`src/rtl/traffic_sensor_conditioner_if.sv`:
```
// Sensor-side bundle for traffic_sensor_conditioner: raw sensor levels in, conditioned
// density / emergency outputs out. The DUT takes the slave modport; the driver takes the master modport.
interface traffic_sensor_conditioner_if;
    logic [11:0] ir_raw;
    logic [3:0]  snd_raw;
    logic [11:0] ir_clean;
    logic [3:0]  density;
    logic        heavy;
    logic [3:0]  emg_req;
    logic        emg_active;

    modport master (
        output ir_raw, snd_raw,
        input  ir_clean, density, heavy, emg_req, emg_active
    );

    modport slave (
        input  ir_raw, snd_raw,
        output ir_clean, density, heavy, emg_req, emg_active
    );
endinterface

```
`src/rtl/traffic_sensor_conditioner.sv`:
```
// Debounces 12 IR sensors into a density count / heavy flag and qualifies 4 sound sensors into
// a priority-resolved emergency request with hold-off. Define SENSOR_SYNC_EN to add 2-flop input synchronizers.
module traffic_sensor_conditioner #(
    parameter int DEB_CYCLES   = 4,
    parameter int EMG_QUAL     = 8,
    parameter int EMG_HOLD     = 16,
    parameter int DENSE_THRESH = 8
) (
    input  logic                          clk,
    input  logic                          reset,
    traffic_sensor_conditioner_if.slave   bus
);
    typedef enum logic [1:0] {IDLE, QUALIFY, ACTIVE} emg_state_t;

    logic [11:0] w_ir_s;
    logic [3:0]  w_snd_s;

`ifdef SENSOR_SYNC_EN
    logic [11:0] r_ir_meta, r_ir_sync;
    logic [3:0]  r_snd_meta, r_snd_sync;

    always_ff @(posedge clk or posedge reset) begin
        if (reset) begin
            r_ir_meta  <= '0;
            r_ir_sync  <= '0;
            r_snd_meta <= '0;
            r_snd_sync <= '0;
        end else begin
            r_ir_meta  <= bus.ir_raw;
            r_ir_sync  <= r_ir_meta;
            r_snd_meta <= bus.snd_raw;
            r_snd_sync <= r_snd_meta;
        end
    end

    assign w_ir_s  = r_ir_sync;
    assign w_snd_s = r_snd_sync;
`else
    assign w_ir_s  = bus.ir_raw;
    assign w_snd_s = bus.snd_raw;
`endif

    // ---------------- IR debounce and density ----------------
    logic [11:0] r_ir_clean;
    logic [3:0]  r_dc [12];
    logic [3:0]  r_density;
    logic        r_heavy;
    logic [3:0]  w_pop;

    always_ff @(posedge clk or posedge reset) begin
        if (reset) begin
            r_ir_clean <= '0;
            // NOTE: r_dc is a small register array of counters, so it is reset element by element;
            // a real RAM would not be given a reset.
            for (int i = 0; i < 12; i++) r_dc[i] <= '0;
        end else begin
            // NOTE: sequential state uses <= so every flop samples pre-edge values regardless of statement order.
            for (int i = 0; i < 12; i++) begin
                if (w_ir_s[i] == r_ir_clean[i]) begin
                    r_dc[i] <= '0;
                end else if (r_dc[i] == 4'(DEB_CYCLES - 1)) begin
                    r_ir_clean[i] <= w_ir_s[i];
                    r_dc[i]       <= '0;
                end else begin
                    r_dc[i] <= r_dc[i] + 4'd1;
                end
            end
        end
    end

    always_comb begin
        w_pop = '0;
        for (int i = 0; i < 12; i++) w_pop = w_pop + 4'(r_ir_clean[i]);
    end

    always_ff @(posedge clk or posedge reset) begin
        if (reset) begin
            r_density <= '0;
            r_heavy   <= 1'b0;
        end else begin
            r_density <= w_pop;
            r_heavy   <= (32'(w_pop) >= DENSE_THRESH);
        end
    end

    // ---------------- Emergency qualification FSM ----------------
    emg_state_t r_state, w_state_nxt;
    logic [1:0] r_cand, w_cand_nxt;
    logic [7:0] r_qc, w_qc_nxt;
    logic [7:0] r_hc, w_hc_nxt;
    logic [3:0] w_emg_req;

    function automatic logic [1:0] hi_idx(input logic [3:0] s);
        if (s[3])      return 2'd3;
        else if (s[2]) return 2'd2;
        else if (s[1]) return 2'd1;
        else           return 2'd0;
    endfunction

    always_ff @(posedge clk or posedge reset) begin
        if (reset) begin
            r_state <= IDLE;
            r_cand  <= '0;
            r_qc    <= '0;
            r_hc    <= '0;
        end else begin
            r_state <= w_state_nxt;
            r_cand  <= w_cand_nxt;
            r_qc    <= w_qc_nxt;
            r_hc    <= w_hc_nxt;
        end
    end

    always_comb begin
        // NOTE: every next-state signal gets a default first so no branch leaves one unassigned,
        // which would infer a latch.
        w_state_nxt = r_state;
        w_cand_nxt  = r_cand;
        w_qc_nxt    = r_qc;
        w_hc_nxt    = r_hc;
        case (r_state)
            IDLE: begin
                if (|w_snd_s) begin
                    w_cand_nxt = hi_idx(w_snd_s);
                    if (EMG_QUAL == 1) begin
                        w_state_nxt = ACTIVE;
                        w_hc_nxt    = 8'(EMG_HOLD);
                    end else begin
                        w_state_nxt = QUALIFY;
                        w_qc_nxt    = 8'd1;
                    end
                end
            end
            QUALIFY: begin
                // The candidate is locked; other channels are ignored until the FSM returns to IDLE.
                if (!w_snd_s[r_cand]) begin
                    w_state_nxt = IDLE;
                    w_qc_nxt    = '0;
                end else if (r_qc == 8'(EMG_QUAL - 1)) begin
                    w_state_nxt = ACTIVE;
                    w_qc_nxt    = '0;
                    w_hc_nxt    = 8'(EMG_HOLD);
                end else begin
                    w_qc_nxt = r_qc + 8'd1;
                end
            end
            ACTIVE: begin
                if (w_snd_s[r_cand]) begin
                    w_hc_nxt = 8'(EMG_HOLD);
                end else if (r_hc == 8'd1) begin
                    w_state_nxt = IDLE;
                    w_hc_nxt    = '0;
                end else begin
                    w_hc_nxt = r_hc - 8'd1;
                end
            end
            default: w_state_nxt = IDLE;
        endcase
    end

    assign w_emg_req = (r_state == ACTIVE) ? (4'b0001 << r_cand) : 4'b0000;

    assign bus.ir_clean   = r_ir_clean;
    assign bus.density    = r_density;
    assign bus.heavy      = r_heavy;
    assign bus.emg_req    = w_emg_req;
    assign bus.emg_active = |w_emg_req;
endmodule

```
`src/flat_wrapper.sv`:
```
// flat-port wrapper written by rule: the top's interface ports become plain ports
module traffic_sensor_conditioner_flat 
#(
    parameter int DEB_CYCLES   = 4,
    parameter int EMG_QUAL     = 8,
    parameter int EMG_HOLD     = 16,
    parameter int DENSE_THRESH = 8
)
  (clk, reset, bus_ir_raw, bus_snd_raw, bus_ir_clean, bus_density, bus_heavy, bus_emg_req, bus_emg_active);
  traffic_sensor_conditioner_if bus_i ();
  input  logic clk;
  input  logic reset;
  input wire logic [$bits(bus_i.ir_raw)-1:0] bus_ir_raw;
  input wire logic [$bits(bus_i.snd_raw)-1:0] bus_snd_raw;
  output wire logic [$bits(bus_i.ir_clean)-1:0] bus_ir_clean;
  output wire logic [$bits(bus_i.density)-1:0] bus_density;
  output wire logic [$bits(bus_i.heavy)-1:0] bus_heavy;
  output wire logic [$bits(bus_i.emg_req)-1:0] bus_emg_req;
  output wire logic [$bits(bus_i.emg_active)-1:0] bus_emg_active;
  assign bus_i.ir_raw = bus_ir_raw;
  assign bus_i.snd_raw = bus_snd_raw;
  assign bus_ir_clean = bus_i.ir_clean;
  assign bus_density = bus_i.density;
  assign bus_heavy = bus_i.heavy;
  assign bus_emg_req = bus_i.emg_req;
  assign bus_emg_active = bus_i.emg_active;
  traffic_sensor_conditioner #(.DEB_CYCLES(DEB_CYCLES), .EMG_QUAL(EMG_QUAL), .EMG_HOLD(EMG_HOLD), .DENSE_THRESH(DENSE_THRESH)) u_core (.clk(clk), .reset(reset), .bus(bus_i));
endmodule
```
`config.mk`:
```
export PLATFORM = asap7
export DESIGN_NAME = traffic_sensor_conditioner_flat
export DESIGN_NICKNAME = d
export VERILOG_FILES = /design/src/rtl/traffic_sensor_conditioner_if.sv /design/src/rtl/traffic_sensor_conditioner.sv /design/src/flat_wrapper.sv
export SDC_FILE = /design/constraint.sdc
export NUM_CORES = 1
export LEC_CHECK = 0
export BUFFER_PORTS_ARGS = -buffer_cell BUFx4_ASAP7_75t_R
export CAP_MARGIN = 20
export CORE_MARGIN = 1.5
export CORE_UTILIZATION = 40
export CORNER = BC
export CTS_BUF_LIST = BUFx8_ASAP7_75t_R
export DETAILED_ROUTE_END_ITERATION = 12
export GPL_TIMING_DRIVEN = 0
export HOLD_SLACK_MARGIN = 12.0
export SYNTH_ARGS = -nofsm -noshare
export SYNTH_HDL_FRONTEND = slang
export SYNTH_SLANG_ARGS = --single-unit
```
`constraint.sdc`:
```
# times in ps, capacitances in fF
create_clock -name clk -period 386 [get_ports clk]
set_input_delay 77.2 -clock clk [delete_from_list [all_inputs] [get_ports clk]]
set_output_delay 77.2 -clock clk [all_outputs]
set_load 3 [all_outputs]
```
### Word level (Yosys, flattened, before mapping)

Cells that the tools add are included.

| cells by class | value |
|---|---|
| bitwise gates (word level) | 12 |
| add/subtract/negate cells | 25 |
| multiplexer cells | 45 |
| order comparisons | 2 |
| shifts and indexed selects | 1 |
| eq/ne operators | 34 |
| reductions and logical operators | 21 |

Operator list:

| operator | count |
|---|---|
| $mux W4 | 25 |
| $mux W8 | 7 |
| $add A4 B1 Y4 const B | 12 |
| $eq A4 B2 Y1 const B | 12 |
| $add A4 B1 Y4 | 10 |
| $pmux W8 S2 | 2 |
| $reduce_and A2 Y1 | 14 |
| $mux W2 | 7 |
| $eq A1 B1 Y1 | 12 |
| $not A1 Y1 | 12 |
| $add A8 B1 Y8 const B | 1 |
| $eq A8 B1 Y1 const B | 1 |
| $eq A8 B3 Y1 const B | 1 |
| $ne A2 B1 Y1 const B | 4 |
| $reduce_or A4 Y1 | 2 |
| $sub A8 B1 Y8 const B | 1 |
| $pmux W2 S3 | 1 |
| $ge A4 B4 Y1 const B | 1 |
| $reduce_and A4 Y1 | 1 |
| $reduce_bool A2 Y1 | 2 |
| $shl A1 B2 Y4 const A | 1 |
| $lt A2 B3 Y1 const B | 1 |
| $ne A3 B3 Y1 const B | 1 |
| $reduce_and A3 Y1 | 1 |
| other kinds (7) | 8 |

| word-level totals | value |
|---|---|
| output and inout port bits | 22 |
| word-level logic and storage cells | 170 |
| register bits after elaboration | 85 |

### Logic depth before layout (Yosys ltp)

Gate-level depths: netlist of the first run.

| logic depth | value |
|---|---|
| word-level depth | 12 |
| mapped depth | 12 |
| gate-level depth less buffers | 12 |

### Least setup slack after synthesis of the first run

OpenSTA, ideal clock, no wires.

| timing path | value |
|---|---|
| path kind | reg-to-reg |
| start | register u_core.r_ir_clean[0] (netlist: u_core.bus.ir_clean[0]) |
| end | register u_core.r_density[2] (netlist: u_core.bus.density[2]) |
| arrival | 314.0 ps |
| cell stages (with the launch flop) | 13 |
| path slack | 57.3 ps |
| library setup time | 14.7 ps |
| required time | 371.3 ps |
| cell sequence | DFFASRHQNx1 XNOR2x2 FAx1 INVx1 FAx1 INVx1 FAx1 INVx1 FAx1 INVx1 FAx1 XOR2x2 XNOR2x2 |

| between the ends | value |
|---|---|
| longest elaborated chain between the ends | 11 |

Ends and longest elaborated chain:

| element | RTL line | text |
|---|---|---|
| start: declaration | traffic_sensor_conditioner.sv:44 | `logic [11:0] r_ir_clean;` |
| start signal: indexed assignment | traffic_sensor_conditioner.sv:62 | `r_ir_clean[i] <= w_ir_s[i];` |
| $add A1 B1 Y2 | traffic_sensor_conditioner.sv:73 | `for (int i = 0; i < 12; i++) w_pop = w_pop + 4'(r_ir_clean[i]);` |
| $add A4 B1 Y4 (10 in series) | traffic_sensor_conditioner.sv:73 |  |
| net u_core.w_pop[2] | traffic_sensor_conditioner.sv:48 | `logic [3:0] w_pop;` |
| end signal: assignment | traffic_sensor_conditioner.sv:81 | `r_density <= w_pop;` |
| end: declaration | traffic_sensor_conditioner.sv:46 | `logic [3:0] r_density;` |

The timed path passes the listed nets, and every way through them passes these cells.
A chain may end at the register's enable or synchronous reset.

### Worst setup path after layout of the first run

Same ends and word-level chain as after synthesis.

==> results.sh, run 1 <==
export IMPL_ys_seq_area_share_pct=48.7
export IMPL_vias_per_cell=5.91
export IMPL_cellLeakagePower_nw=41.4
export IMPL_worst_path_max_fanout=5
export IMPL_drt_pass1_iterations=4
export IMPL_critPathCaptureType="flop"
export IMPL_m2_length_um=402
export IMPL_cp_slowest_cell="DFFASRHQNx1"
export IMPL_grt_pass1_wl_um=1690
export IMPL_postPlaceCellArea_um2=76.3
export IMPL_numCtsBuffers=9
export IMPL_insertion_delay_ps=41
export IMPL_critical_path_required_ps=413
export IMPL_first_iter_violations=88
export IMPL_dp_hpwl_um=757
export IMPL_fin_hold_ws_ps=38.9
export IMPL_rr_startpoint="u_core.bus.ir_clean[0]$_DFFE_PP0P_"
export IMPL_cts_resized=0
export IMPL_pwr_density_cell_mw_per_mm2=21700
export IMPL_avgSynthCellArea_um2=0.154
export IMPL_yosys_most_used_dff="DFFASRHQNx1"
export IMPL_vias=3867
export IMPL_ff2ff_setup_slack_ps=28
export IMPL_cts_clk_slew_worst_paths_ps=14
export IMPL_synth_distinct_cells=32
export IMPL_grt_pass1_vias=3761
export IMPL_crit_arrival_ps=384
export IMPL_wire_per_inst_um=1.51
export IMPL_cts_max_level=3
export IMPL_fin_crit_ps=358
export IMPL_yosysWarnings=1
export IMPL_final_cell_area_um2=78.5
export IMPL_area_growth_pct=20.1
export IMPL_cp_cell_sequence="XNOR2x2 > FAx1 > INVx1 > FAx1 > INVx1 > FAx1 > INVx1 > FAx1 > INVx1 > FAx1 > XOR2x2 > XNOR2x2"
export IMPL_netlist_area_leader_share_pct=48.7
export IMPL_cts_root_buffer="BUFx8"
export IMPL_skew_ps=2.45
export IMPL_final_util_pct=49.6
export IMPL_maxCapViolCount=0
export IMPL_core_rowCount=46
export IMPL_cp_common_cell="FAx1"
export IMPL_ant_nets=0
export IMPL_ys_ff_latch=84
export IMPL_finalSetupViolCount=0
export IMPL_hold_viol_final=0
export IMPL_tightest_slew_ps=83.5
export IMPL_status="completed"
export IMPL_synthArstFlopShare_pct=100
export IMPL_fmax_mhz=2800
export IMPL_hold_path_startpoint="u_core.r_hc[6]$_DFFE_PP0P_"
export IMPL_worstSetupStartpoint="u_core.bus.ir_clean[0]$_DFFE_PP0P_"
export IMPL_grt_ovfl_total=0
export IMPL_wl_m3_um=492
export IMPL_hold_depth=1
export IMPL_critical_path_class="flop to flop"
export IMPL_hp_class="flop to flop"
export IMPL_irDropWorstVdd_mv=7.69
export IMPL_grt_max_degree=35
export IMPL_ioPinCount=40
export IMPL_cts_tree="built"
export IMPL_n_antenna_cell=0
export IMPL_syn_inst=424
export IMPL_drv_slew=0
export IMPL_die_h_um=15.8
export IMPL_wl_m4_um=60
export IMPL_route_detailed_drc=0
export IMPL_endpoint="u_core.bus.density[2]$_DFF_PP0_"
export IMPL_yosys_top_cells_area="DFFASRHQNx1, XNOR2x2, AND2x2"
export IMPL_slowest_delay_ps=57
export IMPL_post_synth_top_count_cell="DFFASRHQNx1"
export IMPL_rr_endpoint="u_core.bus.density[2]$_DFF_PP0_"
export IMPL_worst_r2r_cell_count=12
export IMPL_nets=584
export IMPL_fin_tns_setup_ps=0
export IMPL_grt_util_all_layers_pct=5.14
export IMPL_nFillCells=834
export IMPL_fp_dieArea_um2=249
export IMPL_finalPower_mw=1.71
export IMPL_layout_drive_gt1_share_pct=34.2
export IMPL_hold_buffers=0
export IMPL_die_w_um=15.8
export IMPL_post_cts_setup_buffer_count=0
export IMPL_routabilityCongestion=0.539
export IMPL_start_kind="flop"
export IMPL_wl_um=987
export IMPL_rsz0062_at_grt="false"
export IMPL_cts_buffer_depth=2
export IMPL_start_util_pct=41.3
export IMPL_syn_cell_area_um2=65.3
export IMPL_synth_commonest_cells="DFFASRHQNx1, INVx1, AND2x2, NOR2x1, AND3x1"
export IMPL_min_period_over_period_pct=92.6
export IMPL_slew_headroom_pct=73.9
export IMPL_core_um2=158
export IMPL_synth_area_leader_cell="DFFASRHQNx1"
export IMPL_clock_sinks=84
export IMPL_io_buffers=39
==> worst min-delay path by stage <==
| stage | end | slack [ps] |
|---|---|---|
| 6_report | u_core.r_hc[6]$_DFFE_PP0P_ | 39 |
| 5_1_grt | u_core.r_hc[6]$_DFFE_PP0P_ | 40 |
| 4_1_cts | u_core.r_hc[6]$_DFFE_PP0P_ | 39 |
| 3_5_place_dp | u_core.r_hc[6]$_DFFE_PP0P_ | 39 |
| 3_3_place_gp | u_core.r_hc[6]$_DFFE_PP0P_ | 39 |
| 2_1_floorplan | u_core.r_hc[6]$_DFFE_PP0P_ | 37 |
==> sequential cells by signal, summed over array words and instances (netlist names) <==
register	flops
u_core.bus.ir_clean	12
u_core.r_hc	8
u_core.r_state	2
u_core.bus.density	4
u_core.r_cand	2
u_core.r_dc	48
u_core.r_qc	8
==> area by class of cell <==
cell class | instances | area, µm² | share of cell area, %
Buffer | 4 | 0.452 | 0.576
Clock buffer | 12 | 2.10 | 2.67
Clock inverter | 2 | 0.117 | 0.149
Inverter | 61 | 2.68 | 3.42
Multi-Input combinational cell | 274 | 30.3 | 38.6
Sequential cell | 84 | 31.8 | 40.6
Tap cell | 92 | 2.68 | 3.42
Tie cell | 84 | 3.67 | 4.68
Timing Repair Buffer | 41 | 4.62 | 5.89
==> worst max-delay path, delay by kind of cell, from the launching register on <==
family,cells,cell delay (ps)
XOR/XNOR,3,81
buffers and inverters,4,57
flip-flops,1,57
adder cells (fa/ha/maj),5,146
==> cell families after synthesis <==
logic type / synth area share [%]
other: 0.0669
and+or+nand+nor: 22.1
AOI/OAI and AO/OA: 11.2
DFF: 48.7
buffers and inverters: 4.77
adders and majority gates: 2.59
xor gates and xnor gates: 10.6
==> power by group <==
group / switching [mW] / total (mW) / internal [mW] / leakage, nW
sequential: 0.128 / 0.549 / 0.421 / 9.27
clock: 0.108 / 0.250 / 0.142 / 1.89
combinational: 0.405 / 0.908 / 0.502 / 30.2
total: 0.641 / 1.71 / 1.07 / 41.4
==> placed cells by master (no fill, tap or decap) <==
cell type,n
DFFASRHQNx1,84
TIEHIx1,84
INVx1,60
AND2x2,52
BUFx4,39
NOR2x1,34
AND3x1,31
XNOR2x2,29
OA21x2,26
NAND2x1,14
XOR2x2,14
OR3x1,14
BUFx8,12
AO21x1,10
AOI21x1,8
OAI21x1,7
FAx1,7
OAI22x1,5
AO211x2,3
OA211x2,3
INVx2,3
NAND3x1,2
NOR3x1,2
OR4x1,2
AND4x1,2
AO32x1,2
BUFx6f,2
MAJx2,2
BUFx16f,2
BUFx3,1
AND5x2,1
OR5x1,1
OR2x2,1
OR2x4,1
AND5x1,1
BUFx2,1
==> per-stage QoR <==
step	setup WS [ps]	std cells
4_1_cts	24.4	654
3_5_place_dp	27.4	640
3_3_place_gp	27.7	638
5_1_grt	12.1	654
2_1_floorplan	57.3	507
6_report	28.4	654
==> per-layer routing <==
layer	global-route usage (%)	vias up	share of wire (%)
M1	-	1526	-
M2	11.5	2184	41
M3	10.0	124	50
M4	1.73	33	6.1
M5	2.00	0	3.2
M6	0	0	0
M7	0	-	0
Power figures use the tool's default switching activity.
==> run 2, diff against run 1 <==
CORE_MARGIN = default   (was 1.5)
clock period = 460 ps   (was 386 ps; I/O delays follow)
==> results.sh, run 2 (synthesis gave the netlist of run 1 again) <==
export IMPL_grt_ovfl_total=0
export IMPL_power_frac_clock_pct=14.8
export IMPL_critical_path_class="flop to flop"
export IMPL_rr_startpoint="u_core.bus.ir_clean[0]$_DFFE_PP0P_"
export IMPL_numCtsBuffers=9
export IMPL_cts_root_buffer="BUFx8"
export IMPL_grt_util_all_layers_pct=5.78
export IMPL_status="completed"
export IMPL_ioPinCount=40
export IMPL_io_buffers=39
export IMPL_skew_ps=2.29
export IMPL_finalSetupViolCount=0
export IMPL_hold_depth=1
export IMPL_core_rowCount=47
export IMPL_fin_tns_setup_ps=0
export IMPL_p_comb_share_pct=53.1
export IMPL_n_antenna_cell=0
export IMPL_largest_register_ffs=48
export IMPL_wire_per_inst_um=1.47
export IMPL_switchingPower_mw=0.541
export IMPL_grt_use_m2_pct=12.6
export IMPL_critical_path_required_ps=487
export IMPL_fin_hold_ws_ps=39.3
export IMPL_p_seq_share_pct=32.1
export IMPL_tightest_slew_ps=50.5
export IMPL_fin_ws_ps=100
export IMPL_core_um2=162
export IMPL_swShare_pct=37.7
export IMPL_insertion_delay_ps=41
export IMPL_cts_clk_slew_worst_paths_ps=12
export IMPL_regMostFlops="u_core.r_dc"
export IMPL_critPathCaptureType="flop"
export IMPL_wl_um=966
export IMPL_layout_drive_gt1_share_pct=33.9
export IMPL_hold_path_startpoint="u_core.r_hc[6]$_DFFE_PP0P_"
export IMPL_hold_viol_final=0
export IMPL_cellLeakagePower_nw=41.4
export IMPL_post_cts_setup_buffer_count=0
export IMPL_area_growth_pct=20.3
export IMPL_routabilityCongestion=0.533
export IMPL_crit_arrival_ps=387
export IMPL_vias=3880
export IMPL_rsz0062_at_grt="false"
export IMPL_grt_busiest_layer="M2"
export IMPL_start_kind="flop"
export IMPL_drt_pass1_iterations=3
export IMPL_final_cell_mix="DFFASRHQNx1, TIEHIx1, INVx1"
export IMPL_pre_cts_ws_ps=98.6
export IMPL_whs_endpoint="u_core.r_hc[6]$_DFFE_PP0P_"
export IMPL_worst_r2r_cell_count=12
export IMPL_min_period_over_period_pct=78.2
export IMPL_grt_m4_usage_pct=1.73
export IMPL_irDropWorstVdd_mv=5.47
export IMPL_cts_max_level=3
export IMPL_maxCapViolCount=0
export IMPL_drv_slew=0
export IMPL_pwr_density_cell_mw_per_mm2=18300
export IMPL_first_iter_violations=71
export IMPL_dp_hpwl_um=724
export IMPL_cts_buffer_depth=2
export IMPL_fmax_mhz=2780
export IMPL_nets=584
export IMPL_hold_buffers=0
export IMPL_ff2ff_setup_slack_ps=100
export IMPL_grt_pass1_vias=3789
export IMPL_vias_per_cell=5.91
export IMPL_die_h_um=14.8
export IMPL_grt_pass1_wl_um=1640
export IMPL_grtUsagem3_pct=11.6
export IMPL_hp_class="flop to flop"
export IMPL_power_internal_mw=0.894
export IMPL_fp_dieArea_um2=218
export IMPL_worst_path_max_fanout=5
export IMPL_postPlaceCellArea_um2=76.4
export IMPL_clock_sinks=84
export IMPL_die_w_um=14.8
export IMPL_final_cell_area_um2=78.6
export IMPL_rr_endpoint="u_core.bus.density[2]$_DFF_PP0_"
export IMPL_cts_tree="built"
export IMPL_start_util_pct=40.4
export IMPL_ant_nets=0
export IMPL_route_detailed_drc=0
export IMPL_slew_headroom_pct=84.2
export IMPL_fin_crit_ps=360
export IMPL_cts_resized=0
export IMPL_grt_max_degree=44
export IMPL_nFillCells=831
-- run 2: changes by cell type in the layout (fill, tap and decap cells not counted), sizes merged --
cell / before / now
INV: 63 / 64
-- run 2: power by group through the flow --
stage               Sequential (mW)  Clock [mW]  Combinational [mW]
finish                        0.461       0.212               0.763
global route                  0.469       0.224               0.802
CTS                           0.462       0.216               0.771
floorplan                     0.455           0               0.663
global placement              0.467           0               0.760
detailed placement            0.468           0               0.770
-- run 2: final cells by class --
class,count,area (µm²),share of cell area (%)
multi-input combinational,274,30.3,38.6
clock inverter,3,0.160,0.204
clock buffer,12,2.10,2.67
inverter,61,2.68,3.41
buffer,4,0.452,0.575
timing repair buffer,41,4.62,5.88
tie,84,3.67,4.67
tap,94,2.74,3.49
sequential,84,31.8,40.5
-- run 2: worst max-delay path by stage --
stage / from / to / slack (ps) / depth (start not counted)
floorplan: u_core.bus.ir_clean[0]$_DFFE_PP0P_ / u_core.bus.density[2]$_DFF_PP0_ / 131 / 12
global placement: u_core.bus.ir_clean[0]$_DFFE_PP0P_ / u_core.bus.density[2]$_DFF_PP0_ / 101 / 12
detailed placement: u_core.bus.ir_clean[0]$_DFFE_PP0P_ / u_core.bus.density[2]$_DFF_PP0_ / 99 / 12
CTS: u_core.bus.ir_clean[0]$_DFFE_PP0P_ / u_core.bus.density[2]$_DFF_PP0_ / 96 / 12
global route: u_core.bus.ir_clean[0]$_DFFE_PP0P_ / u_core.bus.density[2]$_DFF_PP0_ / 82 / 12
finish: u_core.bus.ir_clean[0]$_DFFE_PP0P_ / u_core.bus.density[2]$_DFF_PP0_ / 100 / 12
-- run 2: critical path, cell delays in order (launching register included) --
cell,delay (ps)
DFFASRHQNx1,56
XNOR2x2,32
FAx1,30
INVx1,15
FAx1,35
INVx1,14
FAx1,36
INVx1,13
FAx1,28
INVx1,15
FAx1,19
XOR2x2,29
XNOR2x2,20
-- run 2: metal layers --
layer	share of wire, %	wire [µm]	vias to the layer above
M7	0	0	-
M5	3.7	36	2
M4	4.6	44	37
M1	-	-	1527
M3	51	488	95
M6	0	0	0
M2	41	396	2219
-- run 2: metrics by stage --
stage / power, mW / utilization [%] / cells
floorplan: 1.12 / - / 507
global placement: 1.23 / 46.8 / 640
detailed placement: 1.24 / 47.2 / 642
CTS: 1.45 / 48.6 / 657
global route: 1.49 / 48.6 / 657
finish: 1.44 / 48.6 / 657
